`config.mk`:
```
export PLATFORM = ihp-sg13g2
export DESIGN_NAME = stage_memory_flat
export DESIGN_NICKNAME = d
export VERILOG_FILES = /design/src/rtl/stage_memory_if.sv /design/src/rtl/stage_memory.sv /design/src/flat_wrapper.sv
export SDC_FILE = /design/constraint.sdc
export NUM_CORES = 1
export LEC_CHECK = 0
export BUFFER_PORTS_ARGS = -buffer_cell sg13g2_buf_1
export CAP_MARGIN = 30
export CORE_UTILIZATION = 55
export DETAILED_ROUTE_END_ITERATION = 10
export PLACE_DENSITY_LB_ADDON = 0.12
export SKIP_CTS_REPAIR_TIMING = 1
export SYNTH_ARGS = -nofsm -noshare
export SYNTH_HDL_FRONTEND = slang
export SYNTH_SLANG_ARGS = --single-unit
```
`constraint.sdc`:
```
create_clock -name i_clk -period 1.9 [get_ports i_clk]
set_input_delay 0.19 -clock i_clk [delete_from_list [all_inputs] [get_ports i_clk]]
set_output_delay 0.19 -clock i_clk [all_outputs]
set_load 0.02 [all_outputs]
```
`src/rtl/stage_memory_if.sv`:
```
// -----------------------------------------------------------------------------
// stage_memory_if
// Data-memory bus between the Osiris I memory-access stage and the data memory.
// The request side holds the request, direction, byte enables, address and
// write data. The response side returns the grant, the read-valid strobe and
// the read word.
//
// Signals:
//   dmem_req     master -> slave  bus request
//   dmem_we      master -> slave  write enable
//   dmem_be      master -> slave  byte enables (one per lane)
//   dmem_addr    master -> slave  word-aligned byte address
//   dmem_wdata   master -> slave  lane-replicated store data
//   dmem_gnt     slave -> master  request accepted this cycle
//   dmem_rvalid  slave -> master  read data valid
//   dmem_rdata   slave -> master  read word
// -----------------------------------------------------------------------------
interface stage_memory_if #(
  parameter int DATA_WIDTH = 32
) ();
  logic                  dmem_req;
  logic                  dmem_we;
  logic [3:0]            dmem_be;
  logic [DATA_WIDTH-1:0] dmem_addr;
  logic [DATA_WIDTH-1:0] dmem_wdata;
  logic                  dmem_gnt;
  logic                  dmem_rvalid;
  logic [DATA_WIDTH-1:0] dmem_rdata;

  modport master (
    output dmem_req, dmem_we, dmem_be, dmem_addr, dmem_wdata,
    input  dmem_gnt, dmem_rvalid, dmem_rdata
  );

  modport slave (
    input  dmem_req, dmem_we, dmem_be, dmem_addr, dmem_wdata,
    output dmem_gnt, dmem_rvalid, dmem_rdata
  );
endinterface

```
`src/rtl/stage_memory.sv`:
```
// -----------------------------------------------------------------------------
// stage_memory
// Memory-access (M) stage of the Osiris I pipeline. It takes the address and
// the store data from the EX/M register and runs one data-memory transaction
// per load/store. It handles byte/half/word lane steering and load extension,
// and it stalls the pipeline until the access completes.
//
// Configuration macro: MEM_MISALIGN_CHECK_EN
//   defined   -> misaligned half/word accesses are flagged and issue no request
//   undefined -> o_misaligned_M = 0; the address bits covered by the access
//                size are ignored, so every access is handled as aligned
//
// Ports:
//   i_clk, i_rst_n     clock, asynchronous active-low reset
//   i_valid_M          M slot holds a real instruction
//   i_mem_read_M       load
//   i_mem_write_M      store (wins if both are set)
//   i_funct3_M         size/sign: 000 B, 001 H, 010 W, 100 BU, 101 HU
//   i_alu_result_M     byte address
//   i_write_data_M     store data (low bytes used)
//   o_read_data_M      extended load result; holds until the next load completes
//   o_stall_M          freezes IF/ID/EX/M and the pipeline registers
//   o_misaligned_M     misaligned access presented in IDLE
//   dmem               data-memory bus (master side)
// -----------------------------------------------------------------------------
module stage_memory #(
  parameter int DATA_WIDTH = 32
) (
  input  logic                  i_clk,
  input  logic                  i_rst_n,
  input  logic                  i_valid_M,
  input  logic                  i_mem_read_M,
  input  logic                  i_mem_write_M,
  input  logic [2:0]            i_funct3_M,
  input  logic [DATA_WIDTH-1:0] i_alu_result_M,
  input  logic [DATA_WIDTH-1:0] i_write_data_M,
  output logic [DATA_WIDTH-1:0] o_read_data_M,
  output logic                  o_stall_M,
  output logic                  o_misaligned_M,
  stage_memory_if.master        dmem
);

  typedef enum logic [1:0] {ST_IDLE, ST_REQ, ST_WAIT, ST_DONE} state_t;
  typedef enum logic [1:0] {SZ_B, SZ_H, SZ_W} size_t;

  state_t                r_state;
  logic                  r_req;
  logic                  r_we;
  logic [3:0]            r_be;
  logic [DATA_WIDTH-1:0] r_addr;
  logic [DATA_WIDTH-1:0] r_wdata;
  logic [DATA_WIDTH-1:0] r_rdata;

  logic                  w_access;
  logic                  w_zext;
  size_t                 w_size;
  logic [DATA_WIDTH-1:0] w_addr_eff;
  logic [1:0]            w_off;
  logic                  w_misaligned;
  logic [3:0]            w_be;
  logic [DATA_WIDTH-1:0] w_wdata;
  logic [DATA_WIDTH-1:0] w_shifted;
  logic [DATA_WIDTH-1:0] w_load;

  assign w_access = i_valid_M & (i_mem_read_M | i_mem_write_M);
  assign w_zext   = i_funct3_M[2];

  // funct3[1] set means word, which also covers the unsupported 011/110/111.
  assign w_size = i_funct3_M[1] ? SZ_W : (i_funct3_M[0] ? SZ_H : SZ_B);

  // Steering address: the bits below the access size are cleared. With the
  // check enabled, misaligned accesses never issue, so the mask only changes
  // behaviour when the check is disabled.
  always_comb begin
    // NOTE: every always_comb output gets a default first, so no path can leave it unassigned and infer a latch.
    w_addr_eff = i_alu_result_M;
    case (w_size)
      SZ_H:    w_addr_eff[0]   = 1'b0;
      SZ_W:    w_addr_eff[1:0] = 2'b00;
      default: ;
    endcase
  end

  assign w_off = w_addr_eff[1:0];

`ifdef MEM_MISALIGN_CHECK_EN
  assign w_misaligned = ((w_size == SZ_H) &  i_alu_result_M[0])
                      | ((w_size == SZ_W) & (i_alu_result_M[1:0] != 2'b00));
`else
  assign w_misaligned = 1'b0;
`endif

  // Store lane steering and byte enables.
  always_comb begin
    w_be    = 4'b1111;
    w_wdata = i_write_data_M;
    case (w_size)
      SZ_B: begin
        w_be    = 4'b0001 << w_off;
        w_wdata = {4{i_write_data_M[7:0]}};
      end
      SZ_H: begin
        w_be    = 4'b0011 << {w_off[1], 1'b0};
        w_wdata = {2{i_write_data_M[15:0]}};
      end
      default: ;
    endcase
  end

  // Load extraction: move the addressed lane down to bit 0, then extend.
  // The M-stage inputs stay stable while stalled, so the live size/offset
  // still describe the access in flight when the read word arrives.
  assign w_shifted = dmem.dmem_rdata >> {w_off, 3'b000};

  always_comb begin
    w_load = dmem.dmem_rdata;
    case (w_size)
      SZ_B: w_load = {{(DATA_WIDTH-8){~w_zext & w_shifted[7]}}, w_shifted[7:0]};
      SZ_H: w_load = {{(DATA_WIDTH-16){~w_zext & w_shifted[15]}}, w_shifted[15:0]};
      default: ;
    endcase
  end

  // NOTE: sequential state uses non-blocking assignments, so every register updates from pre-edge values.
  always_ff @(posedge i_clk or negedge i_rst_n) begin
    if (!i_rst_n) begin
      // NOTE: all state is reset here; there is no memory array, so nothing is left uninitialised.
      r_state <= ST_IDLE;
      r_req   <= 1'b0;
      r_we    <= 1'b0;
      r_be    <= '0;
      r_addr  <= '0;
      r_wdata <= '0;
      r_rdata <= '0;
    end else begin
      case (r_state)
        ST_IDLE: begin
          if (w_access && !w_misaligned) begin
            r_req   <= 1'b1;
            r_we    <= i_mem_write_M;
            r_be    <= w_be;
            r_addr  <= {w_addr_eff[DATA_WIDTH-1:2], 2'b00};
            r_wdata <= w_wdata;
            r_state <= ST_REQ;
          end
        end
        ST_REQ: begin
          if (dmem.dmem_gnt) begin
            r_req <= 1'b0;
            if (r_we) begin
              r_state <= ST_DONE;
            end else if (dmem.dmem_rvalid) begin
              r_rdata <= w_load;
              r_state <= ST_DONE;
            end else begin
              r_state <= ST_WAIT;
            end
          end
        end
        ST_WAIT: begin
          if (dmem.dmem_rvalid) begin
            r_rdata <= w_load;
            r_state <= ST_DONE;
          end
        end
        ST_DONE: r_state <= ST_IDLE;
        default: r_state <= ST_IDLE;
      endcase
    end
  end

  // The IDLE term is combinational so the stall is raised in the very cycle
  // the access is first presented.
  assign o_stall_M = ((r_state == ST_IDLE) & w_access & ~w_misaligned)
                   | (r_state == ST_REQ) | (r_state == ST_WAIT);
  assign o_misaligned_M = (r_state == ST_IDLE) & w_access & w_misaligned;
  assign o_read_data_M  = r_rdata;

  assign dmem.dmem_req   = r_req;
  assign dmem.dmem_we    = r_we;
  assign dmem.dmem_be    = r_be;
  assign dmem.dmem_addr  = r_addr;
  assign dmem.dmem_wdata = r_wdata;

endmodule

```
`src/flat_wrapper.sv`:
```
// flat-port wrapper written by rule: the top's interface ports become plain ports
module stage_memory_flat 
#(
  parameter int DATA_WIDTH = 32
)
  (i_clk, i_rst_n, i_valid_M, i_mem_read_M, i_mem_write_M, i_funct3_M, i_alu_result_M, i_write_data_M, o_read_data_M, o_stall_M, o_misaligned_M, dmem_dmem_req, dmem_dmem_we, dmem_dmem_be, dmem_dmem_addr, dmem_dmem_wdata, dmem_dmem_gnt, dmem_dmem_rvalid, dmem_dmem_rdata);
  stage_memory_if #(.DATA_WIDTH(DATA_WIDTH)) dmem_i ();
  input  logic i_clk;
  input  logic i_rst_n;
  input  logic i_valid_M;
  input  logic i_mem_read_M;
  input  logic i_mem_write_M;
  input  logic [2:0] i_funct3_M;
  input  logic [DATA_WIDTH-1:0] i_alu_result_M;
  input  logic [DATA_WIDTH-1:0] i_write_data_M;
  output logic [DATA_WIDTH-1:0] o_read_data_M;
  output logic o_stall_M;
  output logic o_misaligned_M;
  output wire logic [$bits(dmem_i.dmem_req)-1:0] dmem_dmem_req;
  output wire logic [$bits(dmem_i.dmem_we)-1:0] dmem_dmem_we;
  output wire logic [$bits(dmem_i.dmem_be)-1:0] dmem_dmem_be;
  output wire logic [$bits(dmem_i.dmem_addr)-1:0] dmem_dmem_addr;
  output wire logic [$bits(dmem_i.dmem_wdata)-1:0] dmem_dmem_wdata;
  input wire logic [$bits(dmem_i.dmem_gnt)-1:0] dmem_dmem_gnt;
  input wire logic [$bits(dmem_i.dmem_rvalid)-1:0] dmem_dmem_rvalid;
  input wire logic [$bits(dmem_i.dmem_rdata)-1:0] dmem_dmem_rdata;
  assign dmem_dmem_req = dmem_i.dmem_req;
  assign dmem_dmem_we = dmem_i.dmem_we;
  assign dmem_dmem_be = dmem_i.dmem_be;
  assign dmem_dmem_addr = dmem_i.dmem_addr;
  assign dmem_dmem_wdata = dmem_i.dmem_wdata;
  assign dmem_i.dmem_gnt = dmem_dmem_gnt;
  assign dmem_i.dmem_rvalid = dmem_dmem_rvalid;
  assign dmem_i.dmem_rdata = dmem_dmem_rdata;
  stage_memory #(.DATA_WIDTH(DATA_WIDTH)) u_core (.i_clk(i_clk), .i_rst_n(i_rst_n), .i_valid_M(i_valid_M), .i_mem_read_M(i_mem_read_M), .i_mem_write_M(i_mem_write_M), .i_funct3_M(i_funct3_M), .i_alu_result_M(i_alu_result_M), .i_write_data_M(i_write_data_M), .o_read_data_M(o_read_data_M), .o_stall_M(o_stall_M), .o_misaligned_M(o_misaligned_M), .dmem(dmem_i));
endmodule
```
## Yosys cells after proc, flatten, opt, wreduce, memory -nomap -nowiden

Index checks and enable logic that the tools add are counted.

| cells by class | value |
|---|---|
| add/subtract/negate cells | 0 |
| multiply operators | 0 |
| div/mod/pow operators | 0 |
| $lt $le $gt $ge | 0 |
| equality and inequality tests | 9 |
| shift operators | 3 |
| mux-type cells | 20 |
| bitwise gates (word level) | 8 |
| reductions and logical operators | 9 |

Operator list:

| kind | count |
|---|---|
| 32-bit one-hot mux with 2 select lines | 3 |
| 32-bit two-way mux | 3 |
| 32-bit by 5-bit >> shifter with 16-bit output | 1 |
| 2-bit two-way mux | 5 |
| 3-bit AND reduction | 3 |
| 2-bit one-hot mux with 4 select lines | 1 |
| 4-bit one-hot mux with 2 select lines | 1 |
| 2-bit == test, second input constant | 3 |
| 1-bit two-way mux | 6 |
| 2-bit != test, second input constant | 3 |
| 1-bit AND | 4 |
| 2-bit by 1-bit == test with 1-bit output, second input constant | 2 |
| 2-bit zero test | 2 |
| 2-bit nonzero test | 2 |
| 1-bit by 2-bit left shift with 4-bit output, first input constant | 1 |
| 2-bit by 2-bit left shift with 4-bit output, first input constant | 1 |
| 1-bit OR | 3 |
| 2-bit by 1-bit != test with 1-bit output, second input constant | 1 |
| 1-bit one-hot mux with 2 select lines | 1 |
| 2-bit AND reduction | 1 |
| 2-bit OR reduction | 1 |
| 1-bit NOT | 1 |

| storage, ports and cells | value |
|---|---|
| register bits | 102 |
| bits in latches | 0 |
| memory bits (writable) | 0 |
| ROM bits | 0 |
| input port bits | 106 |
| output and inout port bits | 104 |
| memories kept | 0 |

## Depth between registers and ports, before layout

Gate-level depths: netlist (run 1).

| logic depth | value |
|---|---|
| depth after elaboration | 12 |
| gate-level depth with buffers | 7 |

## Worst setup path after synthesis (run 1)

OpenSTA, ideal clock, no wires.

| timing | value |
|---|---|
| path type | flip-flop to flip-flop |
| from | register u_core.r_state[0] |
| to | register u_core.r_rdata[4], in the netlist u_core.o_read_data_M[4] |
| setup time | 0.129 ns |
| arrival | 0.895 ns |
| required time | 1.771 ns |
| setup slack | 0.876 ns |
| cell stages (with the launch flop) | 8 |
| path buffers | 3 |
| path through | dfrbpq_1 buf_16 nor2b_2 a21o_2 buf_8 nand2_2 buf_8 o21ai_1 |

| on the way | value |
|---|---|
| word-level cells in the longest chain between the ends | 3 |
| elaborated cells between the ends (all ways) | 7 |
| classes of those cells | eq/ne: 4; mux: 1; reduce/logical: 2 |

RTL lines:

| what | RTL line | source |
|---|---|---|
| start: declaration | stage_memory.sv:46 | `state_t r_state;` |
| start signal: assignment | stage_memory.sv:128 | `r_state <= ST_IDLE;` |
| start signal: assignment | stage_memory.sv:144 | `r_state <= ST_REQ;` |
| start signal: assignment | stage_memory.sv:151 | `r_state <= ST_DONE;` |
| 2-bit by 1-bit == test with 1-bit output or 2-bit == test (tied branches) | stage_memory.sv:136 | `case (r_state)` |
| 2-bit != test (no source line) or 2-bit nonzero test (tied branches) | n/a |  |
| 3-bit AND reduction (no source line) | n/a |  |
| end signal: assignment | stage_memory.sv:153 | `r_rdata <= w_load;` |
| end signal: assignment | stage_memory.sv:162 | `r_rdata <= w_load;` |
| end: declaration | stage_memory.sv:52 | `logic [DATA_WIDTH-1:0] r_rdata;` |

Parallel ways exist; a longest one is shown, timed or not.
A chain may end at the register's enable or synchronous reset.

## Final worst setup path (run 1)

| timing | value |
|---|---|
| from | register u_core.r_state[1] |
| to | register u_core.r_addr[9], in the netlist u_core.dmem.dmem_addr[9] |

| on the way | value |
|---|---|
| word-level cells in the longest chain between the ends | 2 |

RTL lines:

| what | RTL line | source |
|---|---|---|
| 2-bit zero test | stage_memory.sv:136 |  |
| 2-bit AND reduction (no source line) | n/a |  |
| end signal: assignment | stage_memory.sv:142 | `r_addr <= {w_addr_eff[DATA_WIDTH-1:2], 2'b00};` |
| end: declaration | stage_memory.sv:50 | `logic [DATA_WIDTH-1:0] r_addr;` |

No other way between the ends.

==> flow_metrics.py, run 1 <==
metrics = {
    "run_status": {
        "status": "complete, but fails checks",
        "failed_checks": "max-fanout violations",
    },
    "sta": {
        "drv_fanout": 1,
        "setup_violations": 0,
        "fmax_ghz": 0.797,
        "timing.final.crit_share_pct": 66.0,
        "worst_slack_ps": 645,
        "tightest_slew_ps": 455,
        "fin_worst_skew_ps": 5.62,
        "layout_min_cycle_time_ps": 1250,
        "grt_setup_unrepaired": "false",
        "final-hold-violation-count": 0,
        "setup_tns_ps": 0,
        "drv_slew": 0,
        "fin_hold_ws_ps": 42.5,
        "slew_headroom_pct": 81.9,
    },
    "min_path": {
        "hold_depth": 2,
        "hold_class": "input pin to flop",
        "hp-start": "i_alu_result_M[21]",
        "holdPathEnd": "u_core.dmem.dmem_addr[21]",
    },
    "routing": {
        "drt-pass1-iter-count": 5,
        "drt_iter0_drc": 242,
        "routed_via_density": 5.98,
        "wl_mm": 22.4,
        "drc": 0,
        "ant_nets": 0,
        "wl_per_cell_um": 29.9,
        "routed-via-count": 4474,
    },
    "pwr": {
        "p_leak_nw": 405,
        "powerDensity_mw_per_mm2": 743,
        "ir_drop_mv": 6.24,
    },
    "final_layout": {
        "area_growth_pct": 19.8,
        "fin_cells": 748,
        "layout-drive-gt1-share_pct": 4.01,
        "fill_cells": 827,
        "regArea_mm2": 0.00500,
        "multi_input_area_mm2": 0.00368,
        "utilization_pct": 67.5,
        "diodes": 0,
        "layout.nets": 846,
    },
    "floorplanning": {
        "rows": 34,
        "initial_utilization_pct": 56.3,
        "dieArea_mm2": 0.0276,
        "die_x_um": 166,
        "n_tap_cell": 0,
        "die_h_um": 166,
        "core_mm2": 0.0168,
        "pin_count": 210,
    },
    "synthesis": {
        "synthTopCellsByArea": "dfrbpq_1 (53%), mux2_1 (14%), and2_1 (3.6%), a22oi_1 (3.4%), a21oi_1 (3.3%)",
        "ys_types": 30,
        "synthCells": 489,
        "yosysWarnings": 1,
        "yosysTopAreaCell": "dfrbpq_1",
        "synth_common_cells": "dfrbpq_1 (102), mux2_1 (74), and2_1 (38)",
        "ys_seq_area_share_pct": 52.9,
        "synth.most_common_cell": "dfrbpq_1",
        "synth.ff_latch_count": 102,
        "synth_area_mm2": 0.00945,
        "synth_ff_type": "dfrbpq_1",
        "synth_top_cell_area_share_pct": 52.9,
        "syn_avg_cell_area_um2": 19.3,
    },
    "placement": {
        "dp.cells": 721,
        "place_ws_ps": 485,
        "finalWeightedCongestion": 0.566,
        "port_buffers": 206,
        "dp_hpwl_mm": 18.4,
    },
    "critical_path": {
        "path_common_cell": "buf_1",
        "r2r-end": "u_core.dmem.dmem_addr[9]",
        "r2r_slack_ps": 650,
        "endpoint_kind": "flop",
        "cp.required_ps": 2120,
        "critPathMaxStageDelay_ps": 240,
        "worstRegToRegCells": 5,
        "startpoint": "u_core.r_state[1]",
        "cp_top_family": "buffers and inverters",
        "crit_chain": "nor3_1 > buf_8 > buf_1 > buf_1 > mux2_1",
        "worst-path-buf-inv": 3,
        "critPathKind": "flop to flop",
        "cp_max_fo": 8,
        "r2r_start": "u_core.r_state[1]",
        "worst_path_max_delay_cell": "buf_1",
        "cp.arrival_ps": 1470,
        "start_kind": "flop",
    },
    "clocking": {
        "cts_tree": "built",
        "clk_path_buf_depth": 2,
        "cts_made_buffers": 17,
        "h-tree-depth": 4,
        "clk_pin_slew_worst_paths_ps": 40,
        "clock-sinks": 102,
        "worstSkewPairLatency_ps": 330,
        "cts-root-buf": "buf_4",
    },
    "global_route": {
        "grt_pass1_wl_mm": 34.6,
        "grt_max_degree": 17,
        "grt.overflow.total": 0,
        "first_global_vias": 4820,
        "antenna_found_initial": 0,
        "grt.total_usage_pct": 11.0,
    },
    "flow_run": {
        "drv_cap": 0,
    },
}
[metal layers]
layer,vias to the layer above,wire length [um],part of all wire (%),track usage (%)
Metal1,2294,-,-,-
Metal2,2048,11200,50,27.0
Metal3,128,10400,47,17.7
Metal4,4,737,3.3,0.246
Metal5,-,12,0.054,0
[power breakdown]
group          switching, mW  total (mW)  internal, mW
Clock                  0.552        1.20         0.651
Sequential             0.361        4.68          4.31
Combinational           1.49        2.52          1.04
Total                   2.40        8.40          6.00
[worst register-to-register path: stages (launching register included)]
cell and delay [ps]:
dfrbpq_1 230, nor3_1 180, buf_8 130, buf_1 150, buf_1 240, mux2_1 210
[sequential cells by signal, indices dropped and copies added, names as in the netlist]
signal                  cells
u_core.dmem.dmem_wdata     32
u_core.dmem.dmem_be         4
u_core.dmem.dmem_we         1
u_core.o_read_data_M       32
u_core.r_state              2
u_core.dmem.dmem_addr      30
u_core.dmem.dmem_req        1
[worst max path at each step]
stage               depth (start not counted)                  endpoint
detailed placement                          6  u_core.o_read_data_M[10]
global placement                            7  u_core.dmem.dmem_addr[8]
finish                                      5  u_core.dmem.dmem_addr[9]
CTS                                         5  u_core.dmem.dmem_addr[9]
floorplan                                   7   u_core.o_read_data_M[4]
global route                                5  u_core.dmem.dmem_addr[9]
[cells by family (layout without fill, tap and decap cells)]
logic type	after synthesis	count (layout)	synth area share, %
multiplexers	74	74	14.2
buffers and inverters	74	331	8.14
AND/OR/NAND/NOR	128	128	12.8
AO/OA/AOI/OAI	110	110	11.9
flip-flops	102	102	52.9
other	1	3	0.0768
[final cells by class]
| type | instances | area share [%] |
|---|---|---|
| Clock buffer | 17 | 3.46 |
| Tie cell | 3 | 0.192 |
| Sequential cell | 102 | 44.1 |
| Clock inverter | 10 | 0.481 |
| Inverter | 29 | 1.39 |
| Timing Repair Buffer | 275 | 17.8 |
| Multi-Input combinational cell | 312 | 32.5 |
[cells in the final DEF, fill, tap and decap left out, types with 4 or more instances in the layout]
cell type | netlist | final
dfrbpq_1 | 102 | 102
a21oi_1 | 34 | 34
a221oi_1 | 8 | 8
nand3b_1 | 4 | 4
buf_1 | 11 | 270
nand2_1 | 14 | 14
and2_1 | 38 | 38
buf_2 | 17 | 4
a21o_1 | 4 | 4
nor2_1 | 11 | 11
nor2b_2 | 4 | 4
mux2_1 | 74 | 74
nor3_1 | 18 | 18
o21ai_1 | 32 | 32
nor2b_1 | 18 | 18
and4_1 | 11 | 11
a22oi_1 | 30 | 30
buf_8 | 11 | 17
inv_1 | 29 | 39
[per-stage QoR]
step | area, um2 | total power [mW]
floorplan | 9460 | 6.38
global placement | 10900 | 7.18
detailed placement | 10900 | 7.26
CTS | 11300 | 8.47
global route | 11300 | 8.83
finish | 11300 | 8.40
No activity file was read; power rests on OpenSTA's default activity.
==> inputs of run 2 (changes only) <==
CORE_UTILIZATION = 46   (was 55)
clock period = 1 ns   (was 1.9 ns; I/O delays follow)
==> flow_metrics.py, run 2 (synthesis results as in run 1) <==
metrics = {
    "sta": {
        "slew_headroom_pct": 89.9,
        "setup_tns_ps": 0,
        "fin_worst_skew_ps": 5.63,
        "final-hold-violation-count": 0,
        "drv_slew": 0,
        "layout_min_cycle_time_ps": 998,
        "tightest_slew_ps": 254,
        "fmax_ghz": 1.00,
        "drv_fanout": 1,
        "fin_hold_ws_ps": 44.3,
        "timing.final.crit_share_pct": 99.8,
        "setup_violations": 0,
        "worst_slack_ps": 2.49,
        "grt_setup_unrepaired": "true",
    },
    "global_route": {
        "grt_max_degree": 17,
        "grt_pass1_wl_mm": 34.1,
        "grt.total_usage_pct": 9.54,
        "antenna_found_initial": 0,
        "grt.overflow.total": 0,
        "first_global_vias": 4816,
    },
    "floorplanning": {
        "die_h_um": 178,
        "die_x_um": 178,
        "n_tap_cell": 0,
        "core_mm2": 0.0200,
        "initial_utilization_pct": 47.2,
        "dieArea_mm2": 0.0318,
        "rows": 37,
        "pin_count": 210,
    },
    "clocking": {
        "cts_tree": "built",
        "clk_pin_slew_worst_paths_ps": 30,
        "cts-root-buf": "buf_8",
        "worstSkewPairLatency_ps": 300,
        "cts_made_buffers": 17,
        "h-tree-depth": 4,
        "clk_path_buf_depth": 2,
        "clock-sinks": 102,
    },
    "critical_path": {
        "cp.required_ps": 1170,
        "start_kind": "flop",
        "r2r-end": "u_core.o_read_data_M[16]",
        "cp_max_fo": 6,
        "worstRegToRegCells": 8,
        "endpoint_kind": "flop",
        "r2r_start": "u_core.r_state[1]",
        "cp.arrival_ps": 1170,
        "critPathKind": "flop to flop",
        "r2r_slack_ps": 2,
    },
    "pwr": {
        "p_leak_nw": 542,
        "ir_drop_mv": 20.6,
        "powerDensity_mw_per_mm2": 1400,
    },
    "routing": {
        "drt-pass1-iter-count": 4,
        "drt-metal2-wl_mm": 13.1,
        "metal3_length_mm": 10.6,
        "wl_per_cell_um": 29.2,
        "routed_via_density": 5.71,
        "drc": 0,
        "wl_metal4_um": 156,
        "ant_nets": 0,
        "routed-via-count": 4670,
        "wl_mm": 23.9,
        "drt_iter0_drc": 239,
    },
    "placement": {
        "place_ws_ps": -79.6,
        "finalWeightedCongestion": 0.520,
        "port_buffers": 206,
        "dp_hpwl_mm": 19.1,
        "dp.cells": 751,
    },
    "run_status": {
        "failed_checks": "max-fanout violations",
        "status": "complete, but fails checks",
    },
    "min_path": {
        "hold_class": "input pin to flop",
        "holdPathEnd": "u_core.dmem.dmem_wdata[3]",
        "hp-start": "i_write_data_M[3]",
        "hold_depth": 2,
    },
    "flow_run": {
        "drv_cap": 0,
    },
    "final_layout": {
        "layout-drive-gt1-share_pct": 11.2,
        "regArea_mm2": 0.00500,
        "fill_cells": 993,
        "diodes": 0,
        "layout_common_cells": "buf_1 (257), dfrbpq_1 (100), mux2_1 (74)",
        "fin_cells": 818,
        "area_growth_pct": 37.4,
        "final_common_cell": "buf_1",
        "multi_input_area_mm2": 0.00372,
        "utilization_pct": 64.9,
        "layout.nets": 911,
    },
}
-- run 2: cell count changes in the layout (fill, tap and decap cells not counted) --
cell           delta
dlygate4sd3_1    +30
buf_2            +20
buf_16           +16
buf_1            -13
buf_4            +10
buf_8             +7
nor3_1            -5
nor3_2            +5
dfrbpq_1          -2
dfrbpq_2          +2
a21oi_1           -1
a21oi_2           +1
nor2_1            -1
nor2_2            +1
-- run 2: layout make-up --
type                       count  share of cell area [%]
clock inverter                10                   0.419
clock buffer                  22                    6.05
timing repair buffer         340                    25.0
tie                            3                   0.168
multi-input combinational    312                    28.7
inverter                      29                    1.22
sequential                   102                    38.5
-- run 2: where the power goes --
part / total, mW / switching (mW) / internal [mW]
registers: 8.86 / 0.642 / 8.22
logic: 5.51 / 3.00 / 2.50
clock network: 3.75 / 1.27 / 2.48
total: 18.1 / 4.92 / 13.2
-- run 2: through the flow --
| step | cell area (um2) | total power [mW] |
|---|---|---|
| after CTS | 12300 | 17.8 |
| after global placement | 11400 | 13.9 |
| final | 13000 | 18.1 |
| after floorplan | 9470 | 12.1 |
| after detailed placement | 11400 | 14.0 |
| after global routing | 13000 | 19.0 |
-- run 2: worst max-delay path by stage --
stage                                 start                        end
after floorplan           u_core.r_state[0]    u_core.o_read_data_M[4]
after CTS                 u_core.r_state[0]                  o_stall_M
final                     u_core.r_state[1]   u_core.o_read_data_M[16]
after global placement        i_mem_write_M  u_core.dmem.dmem_wdata[2]
after detailed placement      i_mem_write_M  u_core.dmem.dmem_addr[26]
after global routing      u_core.r_state[1]   u_core.o_read_data_M[16]
-- run 2: worst max-delay path, cell delays in order, from the launching register on --
cell	delay, ps
dfrbpq_2	200
buf_8	80
nor2b_2	120
a21oi_2	50
buf_8	100
buf_1	70
buf_1	90
nor3_2	90
a22oi_1	80
-- run 2: metal layers --
metal	global-route usage, %	up-vias	share of wire (%)
Metal3	15.5	38	45
Metal1	-	2434	-
Metal4	0	0	0.65
Metal5	0	-	0
Metal2	23.4	2198	55
==> inputs of run 3 (changes only) <==
CORE_UTILIZATION = 30   (was 46)
MAX_ROUTING_LAYER = Metal4   (was not set)
==> flow_metrics.py, run 3 (synthesis results as in run 1) <==
metrics = {
    "sta": {
        "slew_headroom_pct": 91.0,
        "timing.final.crit_share_pct": 99.3,
        "fin_hold_ws_ps": 43.0,
        "setup_violations": 0,
        "layout_min_cycle_time_ps": 993,
        "grt_setup_unrepaired": "true",
        "drv_fanout": 1,
        "final-hold-violation-count": 0,
        "fmax_ghz": 1.01,
        "tightest_slew_ps": 225,
        "fin_worst_skew_ps": 4.18,
        "drv_slew": 0,
    },
    "routing": {
        "wl_mm": 26.2,
        "drt-pass1-iter-count": 4,
        "drt_iter0_drc": 171,
        "routed-via-count": 4618,
        "drc": 0,
        "wl_per_cell_um": 32.2,
        "routed_via_density": 5.67,
        "ant_nets": 0,
    },
    "min_path": {
        "hold_class": "input pin to flop",
        "hold_depth": 2,
    },
    "clocking": {
        "cts-root-buf": "buf_8",
        "cts_tree": "built",
        "clk_pin_slew_worst_paths_ps": 30,
        "clk_path_buf_depth": 2,
        "clock-sinks": 102,
        "cts_made_buffers": 17,
        "worstSkewPairLatency_ps": 300,
        "h-tree-depth": 4,
    },
    "final_layout": {
        "utilization_pct": 42.2,
        "fin_cells": 814,
        "finalInstanceArea_mm2": 0.0130,
        "diodes": 0,
        "layout_common_cells": "buf_1 (250), dfrbpq_1 (100), mux2_1 (74)",
        "area_growth_pct": 37.6,
        "multi_input_area_mm2": 0.00369,
        "layout-drive-gt1-share_pct": 10.9,
        "fill_cells": 1894,
        "regArea_mm2": 0.00500,
        "final_common_cell": "buf_1",
        "layout.nets": 907,
    },
    "critical_path": {
        "critPathMaxStageDelay_ps": 200,
        "endpoint_kind": "flop",
        "worst_path_max_delay_cell": "dfrbpq_2",
        "r2r_slack_ps": 7,
        "crit_chain": "nor2b_2 > a21oi_2 > buf_8 > buf_1 > nor3_1 > a22oi_1",
        "cp_max_fo": 5,
        "start_kind": "flop",
        "cp.arrival_ps": 1170,
        "cp.required_ps": 1180,
        "worstRegToRegCells": 6,
        "critPathKind": "flop to flop",
    },
    "global_route": {
        "grt.overflow.total": 0,
        "grtUsagemetal3_pct": 12.8,
        "grt_max_degree": 17,
        "use_metal2_pct": 17.9,
        "grt_pass1_wl_mm": 37.8,
        "grt.total_usage_pct": 10.5,
        "first_global_vias": 4962,
        "use_metal4_pct": 0.0979,
        "busiest_layer": "Metal2",
        "antenna_found_initial": 0,
    },
    "pwr": {
        "ir_drop_mv": 13.9,
        "power_mw": 18.2,
        "powerDensity_mw_per_mm2": 1400,
        "p_leak_nw": 1200,
    },
    "run_status": {
        "status": "complete, but fails checks",
        "failed_checks": "max-fanout violations",
    },
    "flow_run": {
        "drv_cap": 0,
    },
    "floorplanning": {
        "rows": 46,
        "initial_utilization_pct": 30.7,
        "die_x_um": 212,
        "core_mm2": 0.0308,
        "pin_count": 210,
        "n_tap_cell": 0,
        "die_h_um": 212,
        "dieArea_mm2": 0.0451,
    },
    "placement": {
        "dp.cells": 749,
        "port_buffers": 206,
        "placed_cell_area_mm2": 0.0116,
        "dp_hpwl_mm": 21.4,
        "finalWeightedCongestion": 0.693,
    },
}
## run 3: changes by cell type in the layout (fill, tap and decap cells not counted), moves of 2 or more
| cell | previous run | this run |
|---|---|---|
| buf_16 | 16 | 19 |
| buf_8 | 24 | 22 |
| nor3_1 | 13 | 17 |
| buf_2 | 24 | 26 |
| buf_1 | 257 | 250 |
| nor3_2 | 5 | 1 |
## run 3: per-layer routing
| layer | routed length (um) | up-vias |
|---|---|---|
| Metal1 | - | 2429 |
| Metal2 | 13300 | 2132 |
| Metal3 | 12500 | 57 |
| Metal4 | 418 | 0 |
| Metal5 | 0 | - |
## run 3: where the power goes
part | switching (mW) | internal (mW)
sequential | 0.655 | 8.22
combinational | 3.01 | 2.52
clock | 1.29 | 2.48
total | 4.96 | 13.2
## run 3: critical path: cells and delay by family, from the launching register on
kind | cells | cell delay (ps)
AO/OA/AOI/OAI | 2 | 220
buffers and inverters | 2 | 200
flip-flops | 1 | 200
AND/OR/NAND/NOR | 2 | 250
## run 3: per-stage QoR
stage               worst slack, ps  TNS (ps)
global route                  -44.3      -278
CTS                           -66.5     -70.0
finish                         7.36         0
floorplan                      6.84         0
detailed placement            -47.4      -502
global placement              -29.4      -355
## run 3: path summary, 6_finish.rpt
check,endpoint,from
setup / recovery,u_core.o_read_data_M[30],u_core.r_state[0]
hold / removal,u_core.dmem.dmem_wdata[1],i_write_data_M[1]
setup reg to reg,u_core.o_read_data_M[30],u_core.r_state[0]
hold reg to reg,u_core.o_read_data_M[6],u_core.o_read_data_M[6]
max in group asynchronous,u_core.dmem.dmem_addr[14],i_rst_n
min in group asynchronous,u_core.o_read_data_M[13],i_rst_n
## run 3: layout make-up
| type | instances | area share [%] |
|---|---|---|
| clock inverters | 10 | 0.419 |
| flip-flops and latches | 102 | 38.4 |
| inverters | 29 | 1.21 |
| clock buffers | 22 | 6.04 |
| multi-input cells | 312 | 28.4 |
| tie cells | 3 | 0.167 |
| repair buffers | 336 | 25.3 |
